$ cat src/rtl/i2c_controller.sv
// Byte-level I2C initiator: executes START/WRITE/READ/STOP commands as open-drain SCL/SDA
// sequences of four quarters each, honouring responder clock stretching in Q1.
module i2c_controller #(
   parameter int unsigned CLK_DIV = 25
) (
   input  logic       clk,
   input  logic       rst_n,
   input  logic       cmd_valid,
   output logic       cmd_ready,
   input  logic [1:0] cmd,
   input  logic [7:0] cmd_data,
   input  logic       cmd_ack,
   output logic       rsp_valid,
   output logic [7:0] rsp_data,
   output logic       rsp_nack,
   output logic       busy,
   input  logic       scl_i,
   input  logic       sda_i,
   output logic       scl_o,
   output logic       sda_o
);
   typedef enum logic [1:0] {ST_IDLE, ST_START, ST_BIT, ST_STOP} state_t;

   localparam logic [1:0] CMD_START = 2'd0;
   localparam logic [1:0] CMD_WRITE = 2'd1;
   localparam logic [1:0] CMD_READ  = 2'd2;
   localparam logic [1:0] CMD_STOP  = 2'd3;
   localparam logic [9:0] Q_LAST    = 10'(CLK_DIV - 1);

   logic [1:0] scl_sync_q, sda_sync_q;
   logic       scl_s, sda_s;
   state_t     state_q, state_d;
   logic [1:0] quarter_q, quarter_d;
   logic [9:0] cnt_q, cnt_d;
   logic [1:0] settle_q, settle_d;
   logic [3:0] slot_q, slot_d;
   logic [1:0] op_q, op_d;
   logic [8:0] tx_q, tx_d;
   logic [8:0] rx_q, rx_d;
   logic       scl_q, scl_d, sda_q, sda_d;
   logic       rsp_valid_q, rsp_valid_d;
   logic [7:0] rsp_data_q, rsp_data_d;
   logic       rsp_nack_q, rsp_nack_d;
   logic       busy_q, busy_d;
   logic       accept, q_end, done;

   assign scl_s     = scl_sync_q[1];
   assign sda_s     = sda_sync_q[1];
   assign cmd_ready = (state_q == ST_IDLE);
   assign accept    = cmd_valid & cmd_ready;
   assign scl_o     = scl_q;
   assign sda_o     = sda_q;
   assign rsp_valid = rsp_valid_q;
   assign rsp_data  = rsp_data_q;
   assign rsp_nack  = rsp_nack_q;
   assign busy      = busy_q;

   // Q1 first waits two cycles for released SCL to reach scl_s, then counts only while SCL is high
   always_comb begin
      if (quarter_q == 2'd1) q_end = (settle_q == 2'd2) && scl_s && (cnt_q == Q_LAST);
      else                   q_end = (cnt_q == Q_LAST);
      done = (state_q != ST_IDLE) && q_end && (quarter_q == 2'd3) &&
             ((state_q != ST_BIT) || (slot_q == 4'd8));
   end

   always_ff @(posedge clk or negedge rst_n) begin
      if (!rst_n) begin
         scl_sync_q  <= 2'b11;
         sda_sync_q  <= 2'b11;
         state_q     <= ST_IDLE;
         quarter_q   <= 2'd0;
         cnt_q       <= 10'd0;
         settle_q    <= 2'd0;
         slot_q      <= 4'd0;
         scl_q       <= 1'b1;
         sda_q       <= 1'b1;
         rsp_valid_q <= 1'b0;
         rsp_data_q  <= 8'h00;
         rsp_nack_q  <= 1'b0;
         busy_q      <= 1'b0;
      end else begin
         scl_sync_q  <= {scl_sync_q[0], scl_i};
         sda_sync_q  <= {sda_sync_q[0], sda_i};
         state_q     <= state_d;
         quarter_q   <= quarter_d;
         cnt_q       <= cnt_d;
         settle_q    <= settle_d;
         slot_q      <= slot_d;
         scl_q       <= scl_d;
         sda_q       <= sda_d;
         rsp_valid_q <= rsp_valid_d;
         rsp_data_q  <= rsp_data_d;
         rsp_nack_q  <= rsp_nack_d;
         busy_q      <= busy_d;
      end
   end

   always_ff @(posedge clk) begin
      op_q <= op_d;
      tx_q <= tx_d;
      rx_q <= rx_d;
   end

   always_comb begin
      state_d   = state_q;
      quarter_d = quarter_q;
      cnt_d     = cnt_q;
      settle_d  = settle_q;
      slot_d    = slot_q;
      if (state_q == ST_IDLE) begin
         if (accept) begin
            case (cmd)
               CMD_START: state_d = ST_START;
               CMD_STOP:  state_d = ST_STOP;
               default:   state_d = ST_BIT;
            endcase
            quarter_d = 2'd0;
            cnt_d     = 10'd0;
            settle_d  = 2'd0;
            slot_d    = 4'd0;
         end
      end else if (q_end) begin
         cnt_d     = 10'd0;
         settle_d  = 2'd0;
         quarter_d = quarter_q + 2'd1;
         if (quarter_q == 2'd3) begin
            if (done) state_d = ST_IDLE;
            else      slot_d  = slot_q + 4'd1;
         end
      end else if ((quarter_q == 2'd1) && ((settle_q != 2'd2) || !scl_s)) begin
         if (settle_q != 2'd2) settle_d = settle_q + 2'd1;
      end else begin
         cnt_d = cnt_q + 10'd1;
      end
   end

   always_comb begin
      scl_d       = scl_q;
      sda_d       = sda_q;
      op_d        = op_q;
      tx_d        = tx_q;
      rx_d        = rx_q;
      rsp_valid_d = done;
      rsp_data_d  = rsp_data_q;
      rsp_nack_d  = rsp_nack_q;
      busy_d      = busy_q;
      if (accept) begin
         op_d = cmd;
         tx_d = (cmd == CMD_READ) ? {8'hFF, cmd_ack} : {cmd_data, 1'b1};
      end
      if ((state_q == ST_BIT) && q_end) begin
         if (quarter_q == 2'd2) rx_d = {rx_q[7:0], sda_s};
         if (quarter_q == 2'd3) tx_d = {tx_q[7:0], 1'b1};
      end
      if (done) begin
         case (state_q)
            ST_START: busy_d = 1'b1;
            ST_STOP:  busy_d = 1'b0;
            ST_BIT: begin
               if (op_q == CMD_WRITE) rsp_nack_d = rx_q[0];
               else                   rsp_data_d = rx_q[8:1];
            end
            default: ;
         endcase
      end
      // Line levels are registered on the edge that enters each quarter
      if ((state_d != ST_IDLE) && (accept || ((state_q != ST_IDLE) && q_end))) begin
         case (state_d)
            ST_START: begin
               case (quarter_d)
                  2'd0:    sda_d = 1'b1;
                  2'd1:    scl_d = 1'b1;
                  2'd2:    sda_d = 1'b0;
                  default: scl_d = 1'b0;
               endcase
            end
            ST_BIT: begin
               case (quarter_d)
                  2'd0: begin
                     scl_d = 1'b0;
                     sda_d = tx_d[8];
                  end
                  2'd1:    scl_d = 1'b1;
                  2'd3:    scl_d = 1'b0;
                  default: ;
               endcase
            end
            ST_STOP: begin
               case (quarter_d)
                  2'd0: begin
                     scl_d = 1'b0;
                     sda_d = 1'b0;
                  end
                  2'd1:    scl_d = 1'b1;
                  2'd2:    sda_d = 1'b1;
                  default: ;
               endcase
            end
            default: ;
         endcase
      end
   end
endmodule
$ cat config.mk
export PLATFORM = asap7
export DESIGN_NAME = i2c_controller
export DESIGN_NICKNAME = d
export VERILOG_FILES = /design/src/rtl/i2c_controller.sv
export SDC_FILE = /design/constraint.sdc
export NUM_CORES = 1
export LEC_CHECK = 0
export ABC_AREA = 1
export BUFFER_PORTS_ARGS = -buffer_cell BUFx3_ASAP7_75t_R
export CAP_MARGIN = 15
export CORE_MARGIN = 1
export CORE_UTILIZATION = 55
export CORNER = BC
export CTS_BUF_LIST = BUFx4_ASAP7_75t_R BUFx8_ASAP7_75t_R
export DETAILED_ROUTE_END_ITERATION = 12
export PLACE_DENSITY = 0.77
export SLEW_MARGIN = 20
export SYNTH_ARGS = -nofsm -noshare
export SYNTH_HDL_FRONTEND = slang
export SYNTH_SLANG_ARGS = --single-unit
$ cat constraint.sdc
# times in ps, capacitances in fF
create_clock -name clk -period 480 [get_ports clk]
set_clock_uncertainty 20 [all_clocks]
set_input_delay 120 -clock clk [delete_from_list [all_inputs] [get_ports clk]]
set_output_delay 120 -clock clk [all_outputs]
set_load 2 [all_outputs]
After elaboration in Yosys (flattened, before gate mapping)
Cells that the tools add are included.
W data, S select, Z words.
{"block": "word_totals", "register_bits": 57, "in_bits": 16, "out_inout_bits": 14, "elab_cells": 122}
{"block": "op_classes", "addsub": 4, "eq_ne": 29, "n_mux": 37, "bitwise": 2, "n_reduce_logical": 34}
{"operator": "$mux W10", "n": 4}
{"operator": "$mux W9", "n": 4}
{"operator": "$mux W2", "n": 13}
{"operator": "$eq A2 B2 Y1 const B", "n": 11}
{"operator": "$mux W4", "n": 5}
{"operator": "$ne A3 B3 Y1 const B", "n": 4}
{"operator": "$pmux W1 S2", "n": 6}
{"operator": "$add A10 B1 Y10 const B", "n": 1}
{"operator": "$eq A10 B5 Y1 const B", "n": 1}
{"operator": "$eq A2 B1 Y1 const B", "n": 5}
{"operator": "$ne A2 B2 Y1 const B", "n": 5}
{"operator": "$reduce_and A5 Y1", "n": 2}
{"operator": "$reduce_bool A2 Y1", "n": 5}
{"operator": "$reduce_and A3 Y1", "n": 3}
{"operator": "$reduce_bool A3 Y1", "n": 3}
{"operator": "$logic_and A1 B1 Y1", "n": 8}
{"operator": "$logic_not A2 Y1", "n": 3}
{"operator": "$pmux W1 S3", "n": 2}
{"operator": "$reduce_and A2 Y1", "n": 3}
{"operator": "$add A2 B1 Y2 const B", "n": 2}
{"operator": "$add A4 B1 Y4 const B", "n": 1}
{"operator": "$eq A4 B4 Y1 const B", "n": 1}
{"operator": "$pmux W2 S2", "n": 1}
{"operator": "$reduce_and A4 Y1", "n": 1}
{"operator": "other kinds (8)", "n": 12}

Depth between registers and ports, before layout
Gate-level depths: netlist of run 1.
{"block": "logic_depth", "depth_word": 14, "ltp_mapped": 11}

Least setup slack after synthesis of run 1
No wires, ideal clock.
{"block": "synth_timing", "kind": "input to register", "start": "input port cmd[1]", "end": "register scl_q (netlist: scl_o)", "arrival_time_ps": 254.4, "required_ps": 445.1, "slack_ps": 190.6, "cell_stages": 10, "n_path_buf": 0, "path_cell_list": "INVx1 > NOR2x1 > INVx1 > NAND3x1 > INVx1 > AOI21x1 > OAI21x1 > AOI21x1 > NAND2x1 > NAND2x1"}
{"block": "synth_via", "elab_chain_len": 7, "elab_cells_between_ends": 16, "cone_classes": "7 x eq/ne; 4 x mux; 5 x reduce/logical"}
{"element": "start: declaration", "line": "10", "rtl": "input logic [1:0] cmd,"}
{"element": "$eq A2 B2 Y1 or $logic_not A2 Y1 (tied branches)", "line": "112", "rtl": "case (cmd)"}
{"element": "$pmux W2 S2 (*)", "line": "112"}
{"element": "$mux W2 (*)", "line": "111", "rtl": "if (accept) begin"}
{"element": "$mux W2 (*)", "line": "110", "rtl": "if (state_q == ST_IDLE) begin"}
{"element": "$eq A2 B2 Y1, or another cell as far along", "line": "168", "rtl": "case (state_d)"}
{"element": "$ne A3 B2 Y1 (no line), or another cell as far along"}
{"element": "$reduce_and A5 Y1 (no line)"}
{"element": "end signal: assignment", "line": "89", "rtl": "scl_q <= scl_d;"}
{"element": "end: declaration", "line": "40", "rtl": "logic scl_q, scl_d, sda_q, sda_d;"}
Mark *: on every way between the ends. The rest lies on a longest branch, timed or not.
A chain may end at the register's enable or synchronous reset.

Worst setup path after layout of run 1
{"block": "layout_timing", "start": "register state_q[1]", "end": "output port cmd_ready"}
{"block": "layout_via", "elab_chain_len": 1}
{"element": "start: declaration", "line": "32", "rtl": "state_t state_q, state_d;"}
{"element": "start signal: assignment", "line": "84", "rtl": "state_q <= state_d;"}
{"element": "$logic_not A2 Y1", "line": "49", "rtl": "assign cmd_ready = (state_q == ST_IDLE);"}
{"element": "end: declaration", "line": "9", "rtl": "output logic cmd_ready,"}
Every way passes these cells.

==> results of run 1 <==
metal layers:
layer  global-route usage (%)  vias to the layer above  share of wire [%]
M7                          0                        -                  0
M2                      17.46                     1612                 38
M4                      2.562                       34                7.7
M1                          -                     1198                  -
M3                      15.70                      128                 50
M6                          0                        0                  0
M5                      3.242                        0                4.1
worst paths after layout:
| kind | startpoint | endpoint | slack (ps) |
|---|---|---|---|
| max in group asynchronous | rst_n | scl_o | 331 |
| max | state_q[1] | cmd_ready | 178 |
| min in group asynchronous | rst_n | settle_q[1] | 63 |
| min | sda_sync_q[0] | sda_sync_q[1] | 11 |
| min reg2reg | sda_sync_q[0] | sda_sync_q[1] | 11 |
| max reg2reg | quarter_q[0] | rsp_data[0] | 194 |
power by group:
part	switching (mW)	internal, mW
clock	0.0747	0.0612
combinational	0.00750	0.00336
sequential	0.000294	0.142
total	0.0825	0.206
worst reg2reg max path, stage delays in order, from the launching register on:
cell and delay, ps:
DFFASRHQNx1 68, NOR2x2 23, OAI21x1 20, AND4x2 38, NAND2x2 19, NOR2x2 14, OA21x2 42, NAND2x1 19
OAI21x1 8
cells by family after synthesis:
group	after synthesis	synth area share, %
other	1	0.09603
DFF	57	43.60
xor gates and xnor gates	1	0.3521
buffers and inverters	70	8.387
and+or+nand+nor	117	24.58
AOI/OAI and AO/OA	97	22.98
cell type report:
class / count / area share [%]
clock buffer: 10 / 2.094
inverter: 62 / 5.278
sequential: 57 / 38.03
multi-input combinational: 215 / 41.80
tap: 66 / 3.686
clock inverter: 6 / 0.9774
timing repair buffer: 30 / 5.027
tie: 37 / 3.100
sequential cells by signal, indices dropped and copies added (netlist names):
register,count
cnt_q,10
rx_q,9
tx_q,9
rsp_data,8
slot_q,4
op_q,2
quarter_q,2
scl_sync_q,2
sda_sync_q,2
settle_q,2
state_q,2
busy,1
rsp_nack,1
rsp_valid,1
scl_o,1
sda_o,1
metrics by stage:
stage / hold slack [ps] / utilization [%] / instance area [sq um] / power, mW / cells
after floorplan: 10.83 / - / 47.12 / 0.1505 / 379
after global placement: 10.96 / 62.61 / 50.61 / 0.1574 / 467
after detailed placement: 11.05 / 62.61 / 50.61 / 0.1574 / 467
after CTS: 11.20 / 64.59 / 52.21 / 0.2908 / 483
after global routing: 11.50 / 64.59 / 52.21 / 0.2974 / 483
final: 10.87 / 64.59 / 52.21 / 0.2890 / 483
placed cells by master (no fill, tap or decap), types with 12 or more instances in the layout:
master,count
AND2x2,12
AO21x1,22
BUFx3,30
DFFASRHQNx1,37
DFFHQNx1,20
INVx1,60
NAND2x1,36
NOR2x1,42
OA21x2,20
OAI21x1,38
TIEHIx1,37
==> summary.md, run 1 <==
| Metric | Value |
|---|---|
| Core area | 80.83 sq um |
| N_diodes | 0 |
| Status | complete, no violations |
| Area Growth Syn to Fin | 14.63% |
| Synth cell types | 29 |
| Clock buffer depth | 2 |
| Max incr delay on CP | 60 ps |
| Initial DRC Count | 61 |
| Count leader, synth | INVx1 |
| Largest cells by area after synthesis | DFFASRHQNx1 31%, DFFHQNx1 13%, OAI21x1 9.7% |
| CP max FO | 8 |
| Setup violators final | 0 |
| Post-synth top area cell | DFFASRHQNx1 |
| CP Capture Type | output pin |
| CP startpoint kind | flip-flop |
| Input/output buffers | 29 |
| Die Ht | 11.10 um |
| DR DRC count | 0 |
| First-pass GRT wire length | 1247 um |
| Storage cell area | 19.86 sq um |
| Avg WL per Cell | 1.530 um |
| M4 routed WL | 57 um |
| CTS root buf | BUFx4 |
| Max Slew Vio Count | 0 |
| Vias | 2972 |
| Post-Syn Area per Cell | 0.1328 sq um |
| DPL Wire Length | 561.8 um |
| Crit path max-delay family | flip-flops |
| Placer congestion estimate | 0.5333 |
| Fmax | 3.307 GHz |
| Level count of the clock H-tree | 3 |
| Number of clock sinks | 57 |
| CP bufs+invs | 1 |
| Via count of the first global-routing pass | 2796 |
| Ys Warns | 1 |
| WL final | 739 um |
| Cts repair resizes | 0 |
| Worst-Margin Slew | 98.18 ps |
| FF-to-FF path depth | 8 |
| CP Cell Sequence | AND2x2 > BUFx3 |
| Worst slack, placed | 165.8 ps |
| Layout cell share with drive strength beyond 1 | 21.10% |
| Synth Cell Area | 45.55 sq um |
| Total Die Area | 123.2 sq um |
| Antenna viol nets, final | 0 |
| Total of max-cap violations | 0 |
| LEAKAGE | 31.75 nW |
| Cts hold-fix bufs | 0 |
| Setup_tns | 0 ps |
| Post-synthesis cell count | 343 |
| Async SR Flop Fraction | 64.91% |
| Multi-input logic area | 21.83 sq um |
| Core Rows | 33 |
| Pin count of the biggest net entering global routing | 38 |
| Fillers | 469 |
| Final period util | 63.00% |
| Final count of hold timing violations | 0 |
| Layout Nets | 428 |
| Worst hold path class | reg2reg |
| TritonCTS clock tree | done |
| Die Width | 11.10 um |
| Hold depth | 1 |
| Top_reg_cell synth | DFFASRHQNx1 |
| Drt pass-1 iters | 3 |
| Sequential fraction of the synthesis area | 43.60% |
| Arr. time, crit path | 162 ps |
| CP max stage cell | DFFASRHQNx1 |
| Maximum vdd drop | 1.425 mV |
| Ports | 30 |
| Commonest cells post-synth | 60 x INVx1, 42 x NOR2x1, 38 x OAI21x1 |
| Clk pin slew, worst setup/hold paths | 16 ps |
| Initial core utilization | 56.35% |
| DR vias/cell | 6.153 |
| Setup ws final | 177.6 ps |
| Overall Global Routing Usage | 7.945% |
| Clk Latency, worst-skew pair | 46 ps |
| CTS Buf Count | 9 |
| Final min period | 302.4 ps |
| Critical path type | reg2out |
| WP data required | 340 ps |
| M3 Wirelength | 369 um |
| Rel. slew slack | 69.32% |
| DRT M2 WL | 282 um |
| Synth top area share | 30.79% |
| Post-CTS Setup Inserts | 0 |
| Unrepaired setup endpoints after global routing | no |
| Instance count on the critical path | 2 |
| Overflow left after global routing | 0 |
| Power Density | 5535 nW/um^2 |
| Seq cells post-synth | 57 |
Power figures use the tool's default switching activity.
==> run 2: changes to the inputs <==
==> constraint.sdc (replaced) <==
# times in ps, capacitances in fF
create_clock -name clk -period 290 [get_ports clk]
set_clock_uncertainty 20 [all_clocks]
set_input_delay 72.5 -clock clk [delete_from_list [all_inputs] [get_ports clk]]
set_output_delay 72.5 -clock clk [all_outputs]
set_load 2 [all_outputs]
==> run 2 against run 1 <==
Net effect: register-to-register slack lost 180 ps; sequential share of layout area shrank 0.32 points; utilization grew 0.54 points; first-iteration DRC count shrank 3.3%; non-clock buffer count grew 4; die area is the same; combinational power grew 70%; via count shrank 1.6%; critical path depth grew 7; sequential power grew 65%; flip-flop and latch count is the same; design area grew 0.84%.
==> summary.md, run 2 (synthesis gave the netlist of run 1 again) <==
| Metric | Value |
|---|---|
| Commonest non-fill, non-tap cell in the layout | INVx1 |
| Final min period | 273.9 ps |
| TritonCTS clock tree | done |
| Clk pin slew, worst setup/hold paths | 16 ps (about the same) |
| Largest Register | cnt_q |
| Drt pass-1 iters | 3 (unchanged) |
| Critical path type | reg2reg |
| WL final | 721 um (-2.4%) |
| Setup violators final | 0 (unchanged) |
| Level count of the clock H-tree | 3 (unchanged) |
| CP Capture Type | flip-flop |
| Worst hold path class | in2reg |
| Total Die Area | 123.2 sq um (unchanged) |
| Rel. slew slack | 71.73% (+2.4 points) |
| Cts hold-fix bufs | 0 (unchanged) |
| Core area | 80.83 sq um (unchanged) |
| Die Width | 11.10 um (unchanged) |
| First-pass GRT wire length | 1250 um (+0.24%) |
| CP max FO | 7 (-1) |
| LEAKAGE | 32.21 nW (+1.5%) |
| Cells after DPL | 471 (+0.86%) |
| DR vias/cell | 6.002 (-2.5%) |
| Overall Global Routing Usage | 7.877% (-0.068 points) |
| Unrepaired setup endpoints after global routing | no |
| DR DRC count | 0 (unchanged) |
| Pin count of the biggest net entering global routing | 38 (unchanged) |
| Final Non-Filler Cells | 487 (+0.83%) |
| Core Rows | 33 (unchanged) |
| Status | complete, no violations |
| Number of clock sinks | 57 (unchanged) |
| Layout Nets | 432 (+0.93%) |
| Placer congestion estimate | 0.5340 (+0.13%) |
| Overflow left after global routing | 0 (unchanged) |
| CTS Buf Count | 9 (unchanged) |
| DRT M2 WL | 270 um (-4.3%) |
| Clk Latency, worst-skew pair | 46 ps (about the same) |
| Cts repair resizes | 0 (unchanged) |
| Area Growth Syn to Fin | 15.59% |
| CTS root buf | BUFx4 |
| Post-CTS Setup Inserts | 0 (unchanged) |
| Total of max-cap violations | 0 (unchanged) |
| Antenna viol nets, final | 0 (unchanged) |
| Largest registers | cnt_q: 10 flops, rx_q: 9 flops, tx_q: 9 flops |
| DPL Wire Length | 560.9 um (-0.16%) |
| Pint | 361.3 uW (+75%) |
| N_diodes | 0 (unchanged) |
| Initial core utilization | 56.35% (unchanged) |
| Avg WL per Cell | 1.480 um (-3.2%) |
| Final period util | 94.44% |
| Switching share of total power | 26.42% (-2.1 points) |
| Comb pwr share | 3.8% (about the same) |
| Ports | 30 (unchanged) |
| M4 routed WL | 59 um (+3.5%) |
| Largest register FFs | 10 (unchanged) |
| Max Slew Vio Count | 0 (unchanged) |
| M3 Wirelength | 369 um (unchanged) |
| CP startpoint kind | flip-flop |
| Clock power frac | 48.3% (+1.2 points) |
| Initial DRC Count | 59 (-3.3%) |
| WP data required | 302 ps (-38 ps) |
| Power Density | 9326 nW/um^2 (+69%) |
| Clock buffer depth | 2 (unchanged) |
| Commonest cells after routing, fill and taps aside | 60 x INVx1, 42 x NOR2x1, 38 x OAI21x1 |
| Arr. time, crit path | 286 ps (+123 ps) |
| Register share of total power | 47.9% (-1.3 points) |
| Worst-Margin Slew | 90.45 ps (-7.725 ps) |
| Final count of hold timing violations | 0 (unchanged) |
| Die Ht | 11.10 um (unchanged) |
| Maximum vdd drop | 3.526 mV (+150%) |
| Via count of the first global-routing pass | 2875 (+2.8%) |
| Vias | 2923 (-1.6%) |
| Psw | 129.7 uW (+57%) |
| Input/output buffers | 29 (unchanged) |
| Setup_tns | 0 ps (unchanged) |
| Layout cell share with drive strength beyond 1 | 21.85% (+0.75 points) |
| Fmax | 3.651 GHz |
==> run 2: routing by layer <==
metal,share of wire [%],vias up,track usage [%]
M1,-,1206,-
M2,37,1572,17.20
M3,51,118,16.08
M4,8.2,27,3.121
M5,3.1,0,2.048
M6,0,0,0
M7,0,-,0
==> run 2: cell type report <==
cell class / instances / area (sq um)
tap: 66 / 1.925
fill: 437 / 28.18
timing repair buffer: 34 / 2.974
tie: 37 / 1.618
inverter: 62 / 2.756
clock buffer: 12 / 1.371
clock inverter: 4 / 0.3208
multi-input combinational: 215 / 21.83
sequential: 57 / 19.86
==> run 2: metrics by stage <==
stage	util (%)	setup WS, ps	cell area (sq um)	hold WS, ps	power (mW)
4_1_cts	65.13	17.37	52.65	3.108	0.4933
6_report	65.13	16.12	52.65	3.465	0.4910
5_1_grt	65.13	8.552	52.65	1.127	0.5039
2_1_floorplan	-	41.46	47.12	10.83	0.2491
3_5_place_dp	63.04	20.92	50.96	12.64	0.2611
3_3_place_gp	63.04	22.45	50.96	11.28	0.2609
==> run 2: worst paths after layout <==
path | from | endpoint | slack [ps] | cells after the start
setup / recovery | cnt_q[5] | slot_q[1] | 16 | 9
hold / removal | sda_i | sda_sync_q[0] | 3 | 1
setup reg to reg | cnt_q[5] | slot_q[1] | 16 | 9
hold reg to reg | scl_sync_q[0] | scl_sync_q[1] | 10 | 1
max in group asynchronous | rst_n | scl_o | 188 | 1
min in group asynchronous | rst_n | rsp_nack | 17 | 1
==> run 2: power by group through the flow <==
| stage | logic [mW] | clock network (mW) | registers [mW] |
|---|---|---|---|
| 2_1_floorplan | 0.00645 | 0 | 0.243 |
| 3_3_place_gp | 0.0182 | 0 | 0.243 |
| 3_5_place_dp | 0.0184 | 0 | 0.243 |
| 4_1_cts | 0.0184 | 0.239 | 0.235 |
| 5_1_grt | 0.0197 | 0.249 | 0.235 |
| 6_report | 0.0185 | 0.237 | 0.235 |
==> run 2: critical path: stages (launching register included) <==
cell         delay (ps)
DFFASRHQNx1          56
NAND2x1              22
NOR3x1               19
NAND2x1              24
NOR2x1               18
NOR2x1               20
NOR2x1               18
AO21x1               35
NOR2x1               12
AO21x1               13
